==> config.mk <==
export PLATFORM = asap7
export DESIGN_NAME = alu_result_select_flat
export DESIGN_NICKNAME = d
export VERILOG_FILES = /design/src/rtl/alu_result_select_pkg.sv /design/src/rtl/alu_result_select_if.sv /design/src/rtl/alu_result_select_wait_timer.sv /design/src/rtl/alu_result_select.sv /design/src/flat_wrapper.sv
export SDC_FILE = /design/constraint.sdc
export NUM_CORES = 1
export LEC_CHECK = 0
export ABC_AREA = 1
export BUFFER_PORTS_ARGS = -buffer_cell BUFx2_ASAP7_75t_R
export CAP_MARGIN = 25
export CORE_MARGIN = 1.5
export CORE_UTILIZATION = 41
export CORNER = BC
export DETAILED_ROUTE_END_ITERATION = 10
export PLACE_DENSITY_LB_ADDON = 0.12
export SETUP_SLACK_MARGIN = 40.0
export SLEW_MARGIN = 10
export SYNTH_ARGS = -nofsm -noshare
export SYNTH_HDL_FRONTEND = slang
export SYNTH_HIERARCHICAL = 1
export SYNTH_MINIMUM_KEEP_SIZE = 0
export SYNTH_SLANG_ARGS = --single-unit
==> constraint.sdc <==
# times in ps, capacitances in fF
create_clock -name clk -period 625 [get_ports clk]
set_input_delay 31.25 -clock clk [delete_from_list [all_inputs] [get_ports clk]]
set_output_delay 31.25 -clock clk [all_outputs]
set_load 5 [all_outputs]
==> src/rtl/alu_result_select_pkg.sv <==
// Shared encodings and default parameters for the ALU result selector.
// Channel indices follow the order of the ALU result bus.
package alu_sel_pkg;

  typedef enum logic [1:0] {
    ST_IDLE = 2'd0,
    ST_WAIT = 2'd1,
    ST_DONE = 2'd2
  } sel_state_t;

  localparam int DEF_WIDTH   = 24;
  localparam int DEF_NUM_IN  = 6;
  localparam int DEF_SEL_W   = 3;
  localparam int DEF_TIMEOUT = 15;

  localparam int SEL_AND  = 0;
  localparam int SEL_OR   = 1;
  localparam int SEL_ADD  = 2;
  localparam int SEL_LESS = 3;
  localparam int SEL_MUL  = 4;
  localparam int SEL_XOR  = 5;

endpackage

==> src/rtl/alu_result_select_if.sv <==
// Request/result bundle between the ALU result producer/consumer and the selector.
// The master side drives channel data, the request and the consumer accept.
interface alu_sel_if #(
  parameter int WIDTH  = alu_sel_pkg::DEF_WIDTH,
  parameter int NUM_IN = alu_sel_pkg::DEF_NUM_IN,
  parameter int SEL_W  = alu_sel_pkg::DEF_SEL_W
) ();

  logic [NUM_IN*WIDTH-1:0] in_data;
  logic [NUM_IN-1:0]       in_valid;
  logic [SEL_W-1:0]        selector;
  logic                    start;
  logic                    busy;
  logic [WIDTH-1:0]        result;
  logic                    result_valid;
  logic                    result_ready;
  logic                    error;

  modport master (
    output in_data, in_valid, selector, start, result_ready,
    input  busy, result, result_valid, error
  );

  modport slave (
    input  in_data, in_valid, selector, start, result_ready,
    output busy, result, result_valid, error
  );

endinterface

==> src/rtl/alu_result_select_wait_timer.sv <==
// Wait counter for the selector: counts cycles without a valid result and
// flags the last permitted wait cycle.
module wait_timer #(
  parameter int TIMEOUT = alu_sel_pkg::DEF_TIMEOUT
) (
  input  logic clk,
  input  logic rst,
  input  logic clr,
  input  logic en,
  output logic tc
);

  logic [7:0] cnt;

  always_ff @(posedge clk) begin
    if (rst || clr) begin
      cnt <= '0;
    end else if (en && !tc) begin
      cnt <= cnt + 8'd1;
    end
  end

  assign tc = (cnt == 8'(TIMEOUT - 1));

endmodule

==> src/rtl/alu_result_select.sv <==
// Selects one ALU result channel per request, waits for its valid flag with a
// bounded timeout and holds the registered result until the consumer accepts it.
//
// state | meaning
// IDLE  | waiting for start; selector captured on start
// WAIT  | waiting for the selected channel's valid, bounded by TIMEOUT
// DONE  | result/error presented, held until result_ready
module alu_result_select
  import alu_sel_pkg::*;
#(
  parameter int WIDTH   = DEF_WIDTH,
  parameter int NUM_IN  = DEF_NUM_IN,
  parameter int SEL_W   = DEF_SEL_W,
  parameter int TIMEOUT = DEF_TIMEOUT
) (
  input logic     clk,
  input logic     rst,
  alu_sel_if.slave bus
);

  localparam logic [SEL_W:0] NUM_IN_W = (SEL_W + 1)'(NUM_IN);

  sel_state_t       state, state_nxt;
  logic [SEL_W-1:0] sel_reg;
  logic [WIDTH-1:0] result_q;
  logic             error_q;
  logic             sel_legal;
  logic             chan_valid;
  logic [WIDTH-1:0] chan_data;
  logic             tmr_tc;

  assign sel_legal = ({1'b0, bus.selector} < NUM_IN_W);

  // Only the registered channel is looked at; every other channel is ignored.
  always_comb begin
    chan_valid = 1'b0;
    chan_data  = '0;
    for (int k = 0; k < NUM_IN; k++) begin
      if (sel_reg == SEL_W'(k)) begin
        chan_valid = bus.in_valid[k];
        chan_data  = bus.in_data[k*WIDTH +: WIDTH];
      end
    end
  end

  wait_timer #(.TIMEOUT(TIMEOUT)) u_wait_timer (
    .clk (clk),
    .rst (rst),
    .clr (state != ST_WAIT),
    .en  (state == ST_WAIT && !chan_valid),
    .tc  (tmr_tc)
  );

  always_ff @(posedge clk) begin
    if (rst) begin
      state <= ST_IDLE;
    end else begin
      state <= state_nxt;
    end
  end

  always_comb begin
    state_nxt = state;
    case (state)
      ST_IDLE: if (bus.start) state_nxt = sel_legal ? ST_WAIT : ST_DONE;
      ST_WAIT: if (chan_valid || tmr_tc) state_nxt = ST_DONE;
      ST_DONE: if (bus.result_ready) state_nxt = ST_IDLE;
      default: state_nxt = ST_IDLE;
    endcase
  end

  always_comb begin
    bus.busy         = (state != ST_IDLE);
    bus.result_valid = (state == ST_DONE);
  end

  // Result/error only change on DONE entry; a valid beats a coincident timeout.
  always_ff @(posedge clk) begin
    if (rst) begin
      sel_reg  <= '0;
      result_q <= '0;
      error_q  <= 1'b0;
    end else begin
      case (state)
        ST_IDLE: begin
          if (bus.start) begin
            sel_reg <= bus.selector;
            if (!sel_legal) begin
              result_q <= '0;
              error_q  <= 1'b1;
            end
          end
        end
        ST_WAIT: begin
          if (chan_valid) begin
            result_q <= chan_data;
            error_q  <= 1'b0;
          end else if (tmr_tc) begin
            result_q <= '0;
            error_q  <= 1'b1;
          end
        end
        default: ;
      endcase
    end
  end

  assign bus.result = result_q;
  assign bus.error  = error_q;

endmodule

==> src/flat_wrapper.sv <==
// flat-port wrapper written by rule: the top's interface ports become plain ports
module alu_result_select_flat import alu_sel_pkg::*;
#(
  parameter int WIDTH   = DEF_WIDTH,
  parameter int NUM_IN  = DEF_NUM_IN,
  parameter int SEL_W   = DEF_SEL_W,
  parameter int TIMEOUT = DEF_TIMEOUT
)
  (clk, rst, bus_in_data, bus_in_valid, bus_selector, bus_start, bus_result_ready, bus_busy, bus_result, bus_result_valid, bus_error);
  alu_sel_if #(.WIDTH(WIDTH), .NUM_IN(NUM_IN), .SEL_W(SEL_W)) bus_i ();
  input logic clk;
  input logic rst;
  input wire logic [$bits(bus_i.in_data)-1:0] bus_in_data;
  input wire logic [$bits(bus_i.in_valid)-1:0] bus_in_valid;
  input wire logic [$bits(bus_i.selector)-1:0] bus_selector;
  input wire logic [$bits(bus_i.start)-1:0] bus_start;
  input wire logic [$bits(bus_i.result_ready)-1:0] bus_result_ready;
  output wire logic [$bits(bus_i.busy)-1:0] bus_busy;
  output wire logic [$bits(bus_i.result)-1:0] bus_result;
  output wire logic [$bits(bus_i.result_valid)-1:0] bus_result_valid;
  output wire logic [$bits(bus_i.error)-1:0] bus_error;
  assign bus_i.in_data = bus_in_data;
  assign bus_i.in_valid = bus_in_valid;
  assign bus_i.selector = bus_selector;
  assign bus_i.start = bus_start;
  assign bus_i.result_ready = bus_result_ready;
  assign bus_busy = bus_i.busy;
  assign bus_result = bus_i.result;
  assign bus_result_valid = bus_i.result_valid;
  assign bus_error = bus_i.error;
  alu_result_select #(.WIDTH(WIDTH), .NUM_IN(NUM_IN), .SEL_W(SEL_W), .TIMEOUT(TIMEOUT)) u_core (.clk(clk), .rst(rst), .bus(bus_i));
endmodule
; ---- Word level (Yosys, flattened, before mapping)
; Cells that the tools add are included.
[totals]
ram_bits = 0
rom_bits = 0
output_inout_bits = 27
mem_count = 0
in_bits = 157
ff_bits = 38
latch_bits = 0
[classes]
bitwise_logic = 0
reduce_logical = 13
div = 0
eq_ne = 14
n_addsub = 1
n_shift = 0
order_cmp = 1
mul = 0
muxes = 27
[ops]
columns = op, n
row1 = $mux W24, 10
row2 = $pmux W24 S2, 1
row3 = $mux W1, 10
row4 = $add A8 B1 Y8 const B, 1
row5 = $eq A8 B4 Y1 const B, 1
row6 = $mux W2, 4
row7 = $ne A2 B2 Y1 const B, 4
row8 = $eq A3 B2 Y1 const B, 2
row9 = $eq A3 B3 Y1 const B, 2
row10 = $pmux W2 S3, 1
row11 = $reduce_and A4 Y1, 1
row12 = $reduce_bool A2 Y1, 2
row13 = $eq A3 B1 Y1 const B, 1
row14 = $logic_not A3 Y1, 1
row15 = $lt A3 B3 Y1 const B, 1
row16 = $ne A3 B1 Y1 const B, 1
row17 = $reduce_and A3 Y1, 1
row18 = $eq A2 B1 Y1 const B, 1
row19 = $eq A2 B2 Y1 const B, 1
row20 = $logic_and A1 B1 Y1, 2
row21 = $logic_not A1 Y1, 2
row22 = $logic_not A2 Y1, 1
row23 = $logic_or A1 B1 Y1, 2
row24 = $ne A2 B1 Y1 const B, 1
row25 = 2 further kinds, 2

; ---- Longest topological paths before layout
; Gate-level depths: netlist (run 1).
[depth]
word_depth = 10
depth_mapped = 13
mapped_depth_nobuf = 11

; ---- By module
; The synthesis (run 1) kept the hierarchy.
[modules_own_cells]
columns = module, cells_each, area_each_um2, n_inst
row1 = alu_result_select, 368, 41.961, 1
row2 = wait_timer, 68, 8.252, 1

; ---- Worst setup path after synthesis (run 1)
; Ideal clock, no wire load.
[synth_path]
path_kind = register to register
start = register u_core.sel_reg[0]
end = register u_core.u_wait_timer.cnt[2]
setup_time_ps = 15.2
stages_incl_launch_ff = 12
t_required_ps = 609.8
path_buffers = 2
setup_slack_ps = 395.3
t_arrival_ps = 214.5
cell_sequence = DFFHQNx1 > INVx2 > AND3x1 > BUFx6f > AOI22x1 > NAND3x2 > INVx1 > INVx1 > AOI21x1 > BUFx6f > AO21x2 > NOR2x2
[synth_between]
elab_chain_len = 10
[synth_lines]
columns = item, line_no
row1 = from (decl), alu_result_select.sv:24  ; logic [SEL_W-1:0] sel_reg;
row2 = from (signal assigned), alu_result_select.sv:87  ; sel_reg <= bus.selector;
row3 = $logic_not A3 Y1, alu_result_select.sv:39  ; if (sel_reg == SEL_W'(k)) begin
row4 = $mux W1 (5 in a row), alu_result_select.sv:39
row5 = $mux W1 *, alu_result_select.sv:39
row6 = $logic_not A1 Y1 *, alu_result_select.sv:50  ; .en (state == ST_WAIT && !chan_valid),
row7 = $logic_and A1 B1 Y1 *, alu_result_select.sv:50
row8 = $logic_and A1 B1 Y1 *, alu_result_select_wait_timer.sv:18  ; end else if (en && !tc) begin
row9 = to (signal assigned), alu_result_select_wait_timer.sv:19  ; cnt <= cnt + 8'd1;
row10 = to (decl), alu_result_select_wait_timer.sv:13  ; logic [7:0] cnt;
; Mark *: on every way between the ends. The rest lies on a longest branch, timed or not.
; A chain may end at the register's enable or synchronous reset.

; ---- Final worst setup path (run 1)
[layout_path]
start = register u_core.sel_reg[0]
end = register u_core.result_q[0] (netlist: u_core/bus.result[0])
[layout_between]
elab_chain_len = 9
[layout_lines]
columns = item, line_no
row1 = $logic_not A3 Y1, alu_result_select.sv:39
row2 = $mux W1 or $mux W24 (tied branches) (6 in a row), alu_result_select.sv:39
row3 = $ne A3 B1 Y1 (no source line) or $mux W24 (tied branches), n/a
row4 = $reduce_and A4 Y1 (no source line) or $pmux W24 S2 (tied branches), n/a
row5 = to (signal assigned), alu_result_select.sv:96  ; result_q <= chan_data;
row6 = to (decl), alu_result_select.sv:25  ; logic [WIDTH-1:0] result_q;
; Several ways; a longest one is shown, not always the timed one.

==> flow_metrics.tcl, run 1 <==
set metrics [dict create \
    worstSetupPathType "register to register" \
    finalHoldViolations 0 \
    insertedDiodeCount 0 \
    area_of_the_multi_input_gates_um2 34.5 \
    grt_overflow 0 \
    routed_wirelength_um 1460 \
    dp.final_hpwl_um 1200 \
    largest_register_ff_count 24 \
    h-tree-depth 2 \
    commonest_cells_after_routing_fill_and_taps_aside "BUFx2_ASAP7_75t_R (183), NAND2x1_ASAP7_75t_R (105), AOI21x1_ASAP7_75t_R (53)" \
    p_leak_nw 41.2 \
    layout.cells.non_filler 685 \
    final-max-slew-violation-count 0 \
    clock-skew-final_ps 2.27 \
    max-vdd-ir-drop_mv 2.32 \
    timing.slew.headroom_pct 35.3 \
    maxClockFrequency_mhz 2860 \
    yosys_register_bits 38 \
    layout_setup_ws_ps 276 \
    timing.final.crit_share_pct 55.9 \
    power-per-cell-area_nw_per_um2 5720 \
    critical-path-max-stage-delay_ps 101 \
    post_synth_instance_area_um2 50.2 \
    io_pins 184 \
    critPathRequiredTime_ps 662 \
    avgViaCountPerCell 6.39 \
    post_drt_wl_per_cell_um 2.13 \
    dieArea_um2 198 \
    cts-buffers-inserted 5 \
    cts.path.max_buffers 2 \
    antenna_violating_nets_post_route 0 \
    grt_max_degree 28 \
    seq_area_um2 11.1 \
    synth.yosys.seq_area_share_pct 22.1 \
    worst_hold_startpoint "bus_in_data[127]" \
    post_cts_resized 0 \
    num_vias 4377 \
    final.setup.tns_ps 0 \
    global_route.usage.m4_pct 3.21 \
    synth.distinct_cells 33 \
    core_area_um2 119 \
    cp_cell_instances "INVx2 -> AND3x1 -> AOI22x1 -> NAND3x2 -> OAI21x1 -> BUFx3 -> NAND2x1 -> AOI21x1" \
    synth_nets 593 \
    dp_cells 677 \
    post_synthesis_cell_count 436 \
    tritoncts "built" \
    postCtsHoldBufs 0 \
    chipWidth_um 14.1 \
    finalCriticalPeriod_ps 349 \
    clk_transition_reported_paths_ps 17 \
    via_count_of_the_first_global_routing_pass 4253 \
    finish.net_count 761 \
    drive_gt1_share_pct 40.3 \
    synth.yosys.warnings 34 \
    detailedRoute.firstIterationViolations 31 \
    clock_sink_count 38 \
    library_cell_used_as_clock_root_buffer "BUFx4_ASAP7_75t_R" \
    effective_utilization_at_floorplan_pct 42.2 \
    synthToLayoutAreaGrowth_pct 28.5 \
    drt_first_pass_iters 4 \
    gpl.final_weighted_congestion 0.530 \
    critical_path_buf_inv_count 2 \
    outcome "completed" \
    globalRoute.busiestLayer "M2" \
    crit_arrival_ps 386 \
    worstMarginPinSlew_ps 207 \
    grt.m3_usage_pct 16.5 \
    placement_rows 40 \
    first_pass_grt_wire_length_um 2210 \
    most_common_cell_after_layout_fill_and_taps_aside "BUFx2_ASAP7_75t_R" \
    worst_skew_pair.late_latency_ps 41 \
    start_kind "register" \
    die_y_um 14.1 \
    place.port_buffers 183 \
    worst_path_dominant_cell_family "simple AND/OR/NAND/NOR gates" \
    groute.usage.overall_pct 8.74 \
    fillers 689 \
    grtUsagem2_pct 18.8 \
    worst_path_max_delay_cell "AND3x1_ASAP7_75t_R" \
    dp_worst_setup_slack_ps 287 \
    critical_path.endpoint_type "register" \
    post-cts-setup-buffers 0 \
    hold_path.class "input port to register" \
    postSynthAreaPerCell_um2 0.115 \
    critPathLaunch "u_core/sel_reg[0]" \
    remaining_drc_errors 0 \
    finalSetupViolations 0 \
    regToRegStartpoint "u_core/sel_reg[0]" \
    timing.max_cap.violations 0 \
    unrepaired_setup_endpoints_after_global_routing "no" \
    critical_path_peak_fanout 26 \
]
==> cell usage after synthesis <==
cell | n | area [um^2]
AND4x1_ASAP7_75t_R | 12 | 1.22
INVx1_ASAP7_75t_R | 45 | 1.97
OAI21x1_ASAP7_75t_R | 19 | 2.22
OAI22x1_ASAP7_75t_R | 1 | 0.146
OA211x2_ASAP7_75t_R | 3 | 0.350
BUFx3_ASAP7_75t_R | 2 | 0.175
NOR2x2_ASAP7_75t_R | 9 | 1.31
AOI211x1_ASAP7_75t_R | 1 | 0.175
BUFx6f_ASAP7_75t_R | 3 | 0.437
AO21x1_ASAP7_75t_R | 3 | 0.262
AO32x1_ASAP7_75t_R | 1 | 0.117
BUFx2_ASAP7_75t_R | 16 | 1.17
NAND2x1_ASAP7_75t_R | 105 | 9.19
OR2x4_ASAP7_75t_R | 1 | 0.117
AO21x2_ASAP7_75t_R | 3 | 0.306
NOR3x1_ASAP7_75t_R | 1 | 0.160
AO22x1_ASAP7_75t_R | 21 | 2.76
NOR2x1_ASAP7_75t_R | 33 | 2.89
INVx2_ASAP7_75t_R | 5 | 0.292
AOI22x1_ASAP7_75t_R | 3 | 0.437
INVx4_ASAP7_75t_R | 1 | 0.0875
OR4x1_ASAP7_75t_R | 2 | 0.204
AND2x2_ASAP7_75t_R | 6 | 0.525
NAND3x1_ASAP7_75t_R | 3 | 0.481
AO221x1_ASAP7_75t_R | 1 | 0.146
AOI21x1_ASAP7_75t_R | 53 | 6.18
NAND3x2_ASAP7_75t_R | 1 | 0.292
NAND2x2_ASAP7_75t_R | 20 | 2.92
AND3x1_ASAP7_75t_R | 19 | 1.66
BUFx12f_ASAP7_75t_R | 2 | 0.525
DFFHQNx1_ASAP7_75t_R | 38 | 11.1
OA21x2_ASAP7_75t_R | 1 | 0.102
XOR2x2_ASAP7_75t_R | 2 | 0.321
==> path summary, 6_finish.rpt <==
kind / end / slack [ps] / cells after the start
max: u_core/bus.result[0] / 276 / 8
min: u_core/bus.result[7] / 16 / 5
max reg2reg: u_core/bus.result[0] / 276 / 8
min reg2reg: u_core/bus.error / 38 / 1
==> final cells by class <==
cell class / count / area share, %
multi-input combinational: 324 / 53.4
clock buffer: 8 / 1.33
timing repair buffer: 184 / 20.8
inverter: 51 / 3.64
tap: 80 / 3.62
sequential: 38 / 17.2
==> report_power, final <==
group          total [W]  internal [W]  switching, W  leakage, nW
logic           0.000197     0.0000767      0.000120         34.3
registers       0.000110      0.000104    0.00000619         6.24
clock network  0.0000616     0.0000307     0.0000309        0.641
total           0.000369      0.000212      0.000157         41.2
==> logic make-up after synthesis <==
family,after synthesis,synth area share (%)
flops,38,22.1
simple gates,212,41.8
compound gates,110,26.3
xor+xnor,2,0.639
buf+inv,74,9.26
==> metrics by stage <==
stage	total power (W)	hold slack, ps	instance area, um^2	utilization (%)
finish	0.000369	15.8	64.5	54.2
detailed placement	0.000312	36.9	63.7	53.5
CTS	0.000371	15.2	64.5	54.2
global route	0.000382	15.8	64.5	54.2
global placement	0.000311	36.2	63.7	53.5
floorplan	0.000276	35.1	50.2	-
==> routing by layer <==
layer  wire (um)  vias to the layer above
M7             0                        -
M6             0                        0
M5           131                        2
M4           146                      109
M3           637                      299
M2           545                     2204
M1             -                     1763
==> worst min-delay path, stage by stage <==
cell and delay [ps]:
BUFx2_ASAP7_75t_R 11, NOR2x1_ASAP7_75t_R 7, AOI21x1_ASAP7_75t_R 6, NAND2x1_ASAP7_75t_R 7
AOI21x1_ASAP7_75t_R 7
Power figures use the tool's default switching activity.
==> inputs of run 2 (changes only) <==
--- a/config.mk
+++ b/config.mk
@@ -5,7 +5,7 @@
 export SDC_FILE = /design/constraint.sdc
 export NUM_CORES = 1
 export LEC_CHECK = 0
-export ABC_AREA = 1
+export ABC_AREA = 0
 export BUFFER_PORTS_ARGS = -buffer_cell BUFx2_ASAP7_75t_R
 export CAP_MARGIN = 25
 export CORE_MARGIN = 1.5
==> constraint.sdc (replaced) <==
# times in ps, capacitances in fF
create_clock -name clk -period 327 [get_ports clk]
set_input_delay 16.35 -clock clk [delete_from_list [all_inputs] [get_ports clk]]
set_output_delay 16.35 -clock clk [all_outputs]
set_load 5 [all_outputs]
==> run 2 against run 1 <==
Clock power rose by 150%. Clock skew is 1.9 ps higher. Cell area is 7.5% lower. Critical endpoint is now u_core/u_wait_timer/cnt[5].
==> flow_metrics.tcl, run 2 <==
set metrics [dict create \
    die_y_um 13.4 \
    maxClockFrequency_mhz 3570 \
    finalHoldViolations 0 \
    critical-path-max-stage-delay_ps 63 \
    post-cts-setup-buffers 0 \
    power-per-cell-area_nw_per_um2 10600 \
    synth-main-ff-cell "DFFHQNx1_ASAP7_75t_R" \
    hold_path.class "input port to register" \
    synthToLayoutAreaGrowth_pct 33.8 \
    leading_cell_types_by_count_after_synthesis "AND2x2_ASAP7_75t_R (52), AO32x1_ASAP7_75t_R (47), AO21x1_ASAP7_75t_R (46)" \
    crit_arrival_ps 315 \
    most_common_cell_after_layout_fill_and_taps_aside "BUFx2_ASAP7_75t_R" \
    critPathRequiredTime_ps 361 \
    finish.net_count 714 \
    commonest_cells_after_routing_fill_and_taps_aside "BUFx2_ASAP7_75t_R (192), AND2x2_ASAP7_75t_R (52), AO32x1_ASAP7_75t_R (47)" \
    core_area_um2 106 \
    clk_transition_reported_paths_ps 28 \
    finalSetupViolations 0 \
    largest_register_ff_count 24 \
    unrepaired_setup_endpoints_after_global_routing "no" \
    insertedDiodeCount 0 \
    synth.top_cells.by_area "DFFHQNx1_ASAP7_75t_R (25%), AO32x1_ASAP7_75t_R (12%), AND2x2_ASAP7_75t_R (10%), AO21x1_ASAP7_75t_R (9.0%), OA22x2_ASAP7_75t_R (6.9%)" \
    worst_skew_pair.late_latency_ps 41 \
    avgViaCountPerCell 7.24 \
    clock_sink_count 38 \
    yosys.cell_count.top_type "AND2x2_ASAP7_75t_R" \
    gpl.final_weighted_congestion 0.554 \
    synth.distinct_cells 36 \
    io_pins 184 \
    synth_nets 547 \
    post_synth_instance_area_um2 44.6 \
    synth_area_leader_cell "DFFHQNx1_ASAP7_75t_R" \
    drt_first_pass_iters 4 \
    grt_overflow 0 \
    top_area_cell_type_share_of_the_netlist_area_pct 24.8 \
    timing.slew.headroom_pct 58.5 \
    drive_gt1_share_pct 53.2 \
    max-vdd-ir-drop_mv 3.38 \
    place.port_buffers 183 \
    critical_path.endpoint_type "register" \
    critical-path-top-cell-by-count "AND2x2_ASAP7_75t_R" \
    start_kind "register" \
    groute.usage.overall_pct 9.96 \
    cts.path.max_buffers 2 \
    chipWidth_um 13.4 \
    r2r_slack_ps 47 \
    worstSetupPathType "register to register" \
    report.power.total_w 0.000630 \
    post_synthesis_cell_count 390 \
    postSynth.asyncResetShare_pct 0 \
    remaining_drc_errors 0 \
    critical_path_peak_fanout 13 \
    worstMarginPinSlew_ps 133 \
    h-tree-depth 2 \
    clock-skew-final_ps 4.17 \
    dieArea_um2 180 \
    worst_path_max_delay_cell "DFFHQNx1_ASAP7_75t_R" \
    num_vias 4589 \
    postSynthAreaPerCell_um2 0.114 \
    tritoncts "built" \
    critPathLaunch "u_core/sel_reg[0]" \
    first_pass_grt_wire_length_um 2280 \
    finalCriticalPeriod_ps 280 \
    dp.final_hpwl_um 1230 \
    cts-buffers-inserted 5 \
    cp_cell_instances "AND2x2 -> AND3x1 -> AOI211x1 -> AND4x1 -> INVx1 -> OR3x4 -> XOR2x2 -> AND2x2" \
    library_cell_used_as_clock_root_buffer "BUFx2_ASAP7_75t_R" \
    detailedRoute.firstIterationViolations 169 \
    grt_max_degree 52 \
    timing.max_cap.violations 0 \
    postCtsHoldBufs 4 \
    post_drt_wl_per_cell_um 2.43 \
    yosys_register_bits 38 \
    via_count_of_the_first_global_routing_pass 4340 \
    effective_utilization_at_floorplan_pct 42.0 \
    p_leak_nw 37.2 \
    antenna_violating_nets_post_route 0 \
    final.setup.tns_ps 0 \
    routed_wirelength_um 1540 \
    synth.yosys.warnings 34 \
    timing.final.crit_share_pct 85.7 \
    final-max-slew-violation-count 0 \
    worst_hold_startpoint "bus_result_ready" \
    post_cts_resized 0 \
    regToRegStartpoint "u_core/sel_reg[0]" \
    outcome "completed" \
    critical_path_buf_inv_count 1 \
    placement_rows 38 \
    worst_path_dominant_cell_family "simple AND/OR/NAND/NOR gates" \
    synth.yosys.seq_area_share_pct 24.8 \
]
run 2: changes by cell type after synthesis, moves of 10 or more:
cell                 change
AND2x2_ASAP7_75t_R      +46
AO32x1_ASAP7_75t_R      +46
AO21x1_ASAP7_75t_R      +43
AO22x1_ASAP7_75t_R      -20
OA22x2_ASAP7_75t_R      +21
AOI21x1_ASAP7_75t_R     -50
AND3x1_ASAP7_75t_R      -10
BUFx2_ASAP7_75t_R       +14
NAND2x1_ASAP7_75t_R     -96
OAI21x1_ASAP7_75t_R     -15
NAND2x2_ASAP7_75t_R     -20
run 2: cell type report:
class	instances	area, um^2
Inverter	37	1.63
Clock buffer	8	1.15
Sequential cell	38	11.1
Timing Repair Buffer	197	14.7
Tap cell	76	2.22
Fill cell	605	46.7
Multi-Input combinational cell	278	29.0
run 2: path summary, 6_finish.rpt:
kind                                 to  cells past startpoint
min                     u_core/state[1]                      4
max          u_core/u_wait_timer/cnt[5]                      8
max reg2reg  u_core/u_wait_timer/cnt[5]                      8
min reg2reg            u_core/bus.error                      1
run 2: routing by layer:
metal  wire [um]  share of wire [%]  vias to the layer above  global-route usage, %
M7             0                  0                        -                      0
M5           127                8.3                        2                   5.06
M1             -                  -                     1779                      -
M4           228                 15                       98                   4.90
M6             1              0.065                        0                      0
M3           588                 38                      412                   16.3
M2           593                 39                     2298                   23.2
run 2: kinds of logic (layout without fill, tap and decap cells):
family / count (synthesis) / after routing / share of synthesized area, %
XOR/XNOR: 2 / 2 / 0.719
buffers and inverters: 74 / 242 / 10.3
AND/OR/NAND/NOR: 135 / 135 / 27.7
AO/OA/AOI/OAI: 141 / 141 / 36.5
flip-flops: 38 / 38 / 24.8
run 2: through the flow:
stage / setup slack, ps / hold slack, ps / cells / util (%) / area, um^2
finish: 46.8 / 4.07 / 634 / 56.1 / 59.7
global route: 40.4 / 2.29 / 634 / 56.1 / 59.7
CTS: 49.3 / 2.97 / 634 / 56.1 / 59.7
detailed placement: 49.3 / 38.3 / 622 / 54.8 / 58.3
global placement: 52.6 / 37.9 / 621 / 54.6 / 58.0
floorplan: 84.1 / 22.1 / 390 / - / 44.6
run 2: report_power, final:
group	switching (W)	total (W)	internal (W)	leakage (nW)
logic	0.000130	0.000286	0.000156	30.0
registers	0.00000788	0.000192	0.000184	6.25
clock network	0.0000635	0.000153	0.0000892	0.989
total	0.000201	0.000630	0.000429	37.2
run 2: worst min-delay path, cell delays in order:
cell                 delay (ps)
BUFx2_ASAP7_75t_R            10
BUFx2_ASAP7_75t_R            13
OR3x1_ASAP7_75t_R            13
AOI21x1_ASAP7_75t_R           7
==> inputs of run 3 (changes only) <==
--- a/config.mk
+++ b/config.mk
@@ -8,8 +8,10 @@
 export ABC_AREA = 0
 export BUFFER_PORTS_ARGS = -buffer_cell BUFx2_ASAP7_75t_R
 export CAP_MARGIN = 25
+export CELL_PAD_IN_SITES_DETAIL_PLACEMENT = 2
+export CELL_PAD_IN_SITES_GLOBAL_PLACEMENT = 2
 export CORE_MARGIN = 1.5
-export CORE_UTILIZATION = 41
+export CORE_UTILIZATION = 27
 export CORNER = BC
 export DETAILED_ROUTE_END_ITERATION = 10
 export PLACE_DENSITY_LB_ADDON = 0.12
==> run 3 against run 2 <==
Wire length increased by 17%. Non-clock buffer count decreased by 3. Largest cell class unchanged. Register-to-register slack about the same. Sequential power about the same. Combinational power about the same. Count of clock-buffer cells in the layout decreased by 2. Critical endpoint unchanged. First-iteration DRC count decreased by 12%. Sequential cell count unchanged.
==> flow_metrics.tcl, run 3 (same netlist as run 2, synthesis figures left out) <==
set metrics [dict create \
    dp.final_hpwl_um 1450 \
    clock_sink_count 38 \
    timing.max_cap.violations 0 \
    max-vdd-ir-drop_mv 2.84 \
    insertedDiodeCount 0 \
    worstSetupPathType "register to register" \
    finalSetupViolations 0 \
    antenna_violating_nets_post_route 0 \
    timing.slew.headroom_pct 57.2 \
    groute.usage.overall_pct 8.33 \
    placement_rows 47 \
    outcome "completed" \
    core_area_um2 162 \
    worstSetupEndpoint "u_core/u_wait_timer/cnt[5]" \
    layout_setup_ws_ps 47.8 \
    unrepaired_setup_endpoints_after_global_routing "no" \
    finish.net_count 711 \
    via_count_of_the_first_global_routing_pass 4510 \
    synthToLayoutAreaGrowth_pct 33.4 \
    clk_transition_reported_paths_ps 18 \
    hold_slack_ps 3.36 \
    r2r_slack_ps 48 \
    effective_utilization_at_floorplan_pct 27.5 \
    first_pass_grt_wire_length_um 2570 \
    ff2ff_path_depth 8 \
    post_drt_wl_per_cell_um 2.77 \
    grt_max_degree 45 \
    final-max-slew-violation-count 0 \
    crit_arrival_ps 315 \
    num_vias 4541 \
    gpl.final_weighted_congestion 0.572 \
    critPathRequiredTime_ps 363 \
    critPathLaunch "u_core/sel_reg[0]" \
    avgViaCountPerCell 7.00 \
    dieArea_um2 251 \
    critical_path.endpoint_type "register" \
    most_common_cell_after_layout_fill_and_taps_aside "BUFx2_ASAP7_75t_R" \
    timing.final.crit_share_pct 85.4 \
    finalCriticalPeriod_ps 279 \
    grt_overflow 0 \
    regToRegStartpoint "u_core/sel_reg[0]" \
    tritoncts "built" \
    io_pins 184 \
    largest_register_ff_count 24 \
    library_cell_used_as_clock_root_buffer "BUFx4_ASAP7_75t_R" \
    commonest_cells_after_routing_fill_and_taps_aside "BUFx2_ASAP7_75t_R (187), AND2x2_ASAP7_75t_R (52), AO32x1_ASAP7_75t_R (47)" \
    finalHoldViolations 0 \
    h-tree-depth 2 \
    report.power.total_w 0.000590 \
    remaining_drc_errors 0 \
    p_leak_nw 36.4 \
    chipWidth_um 15.9 \
    cts.path.max_buffers 2 \
    hold_path.class "input port to register" \
    drt_first_pass_iters 4 \
    clock-skew-final_ps 2.32 \
    dp_worst_setup_slack_ps 37.9 \
    die_y_um 15.9 \
    final.setup.tns_ps 0 \
    cts-buffers-inserted 5 \
    critical_path_peak_fanout 13 \
    routed_wirelength_um 1800 \
    worst_skew_pair.late_latency_ps 43 \
    drive_gt1_share_pct 53.2 \
    detailedRoute.firstIterationViolations 149 \
    post-cts-setup-buffers 0 \
    power-per-cell-area_nw_per_um2 9910 \
    critical_path.reg2reg.endpoint "u_core/u_wait_timer/cnt[5]" \
    maxClockFrequency_mhz 3580 \
    place.port_buffers 183 \
    worstMarginPinSlew_ps 137 \
    start_kind "register" \
]
==> run 3: layout make-up <==
class	instances	area, um^2
timing repair buffer	194	14.3
clock buffer	6	0.627
multi-input combinational	278	29.0
clock inverter	2	0.146
sequential	38	11.1
fill	1080	103
tap	94	2.74
inverter	37	1.65
==> run 3: worst min path at each step <==
stage / startpoint / to / slack (ps) / cells past startpoint
floorplan: rst / u_core/u_wait_timer/cnt[0] / 22 / 2
global placement: bus_result_ready / u_core/state[1] / 38 / 3
detailed placement: bus_result_ready / u_core/state[1] / 38 / 3
CTS: bus_result_ready / u_core/state[1] / 2 / 4
global route: bus_result_ready / u_core/state[1] / 3 / 4
finish: bus_result_ready / u_core/state[1] / 3 / 4
==> run 3: power breakdown <==
| group | switching, W | internal (W) |
|---|---|---|
| combinational | 0.000130 | 0.000153 |
| clock | 0.0000645 | 0.0000473 |
| sequential | 0.0000105 | 0.000184 |
| total | 0.000205 | 0.000385 |
==> run 3: worst max-delay path, cell delays in order, from the launching register on <==
cell	delay, ps
DFFHQNx1_ASAP7_75t_R	61
AND2x2_ASAP7_75t_R	39
AND3x1_ASAP7_75t_R	19
AOI211x1_ASAP7_75t_R	24
AND4x1_ASAP7_75t_R	29
INVx1_ASAP7_75t_R	18
OR3x4_ASAP7_75t_R	39
XOR2x2_ASAP7_75t_R	25
AND2x2_ASAP7_75t_R	14
==> run 3: what timing repair did <==
action | 4_1_cts | 5_1_grt
hold buffers | 4 | 0
hold endpoints to repair | 4 | 0
endpoints found under the setup margin | 0 | 2
gates resized for setup | 0 | 1
==> run 3: layer usage <==
layer	wire length (um)	track usage, %	share of wire, %	up-vias
M6	0	0	0	0
M1	-	-	-	1773
M7	0	0	0	-
M5	146	3.94	8.1	0
M2	722	18.8	40	2371
M3	698	14.0	39	295
M4	232	4.47	13	102
==> run 3: through the flow <==
step | util [%] | cell area [um^2] | cells
2_1_floorplan | - | 44.6 | 390
3_3_place_gp | 35.9 | 58.3 | 636
3_5_place_dp | 36.0 | 58.4 | 637
4_1_cts | 36.6 | 59.5 | 649
5_1_grt | 36.6 | 59.5 | 649
6_report | 36.6 | 59.5 | 649
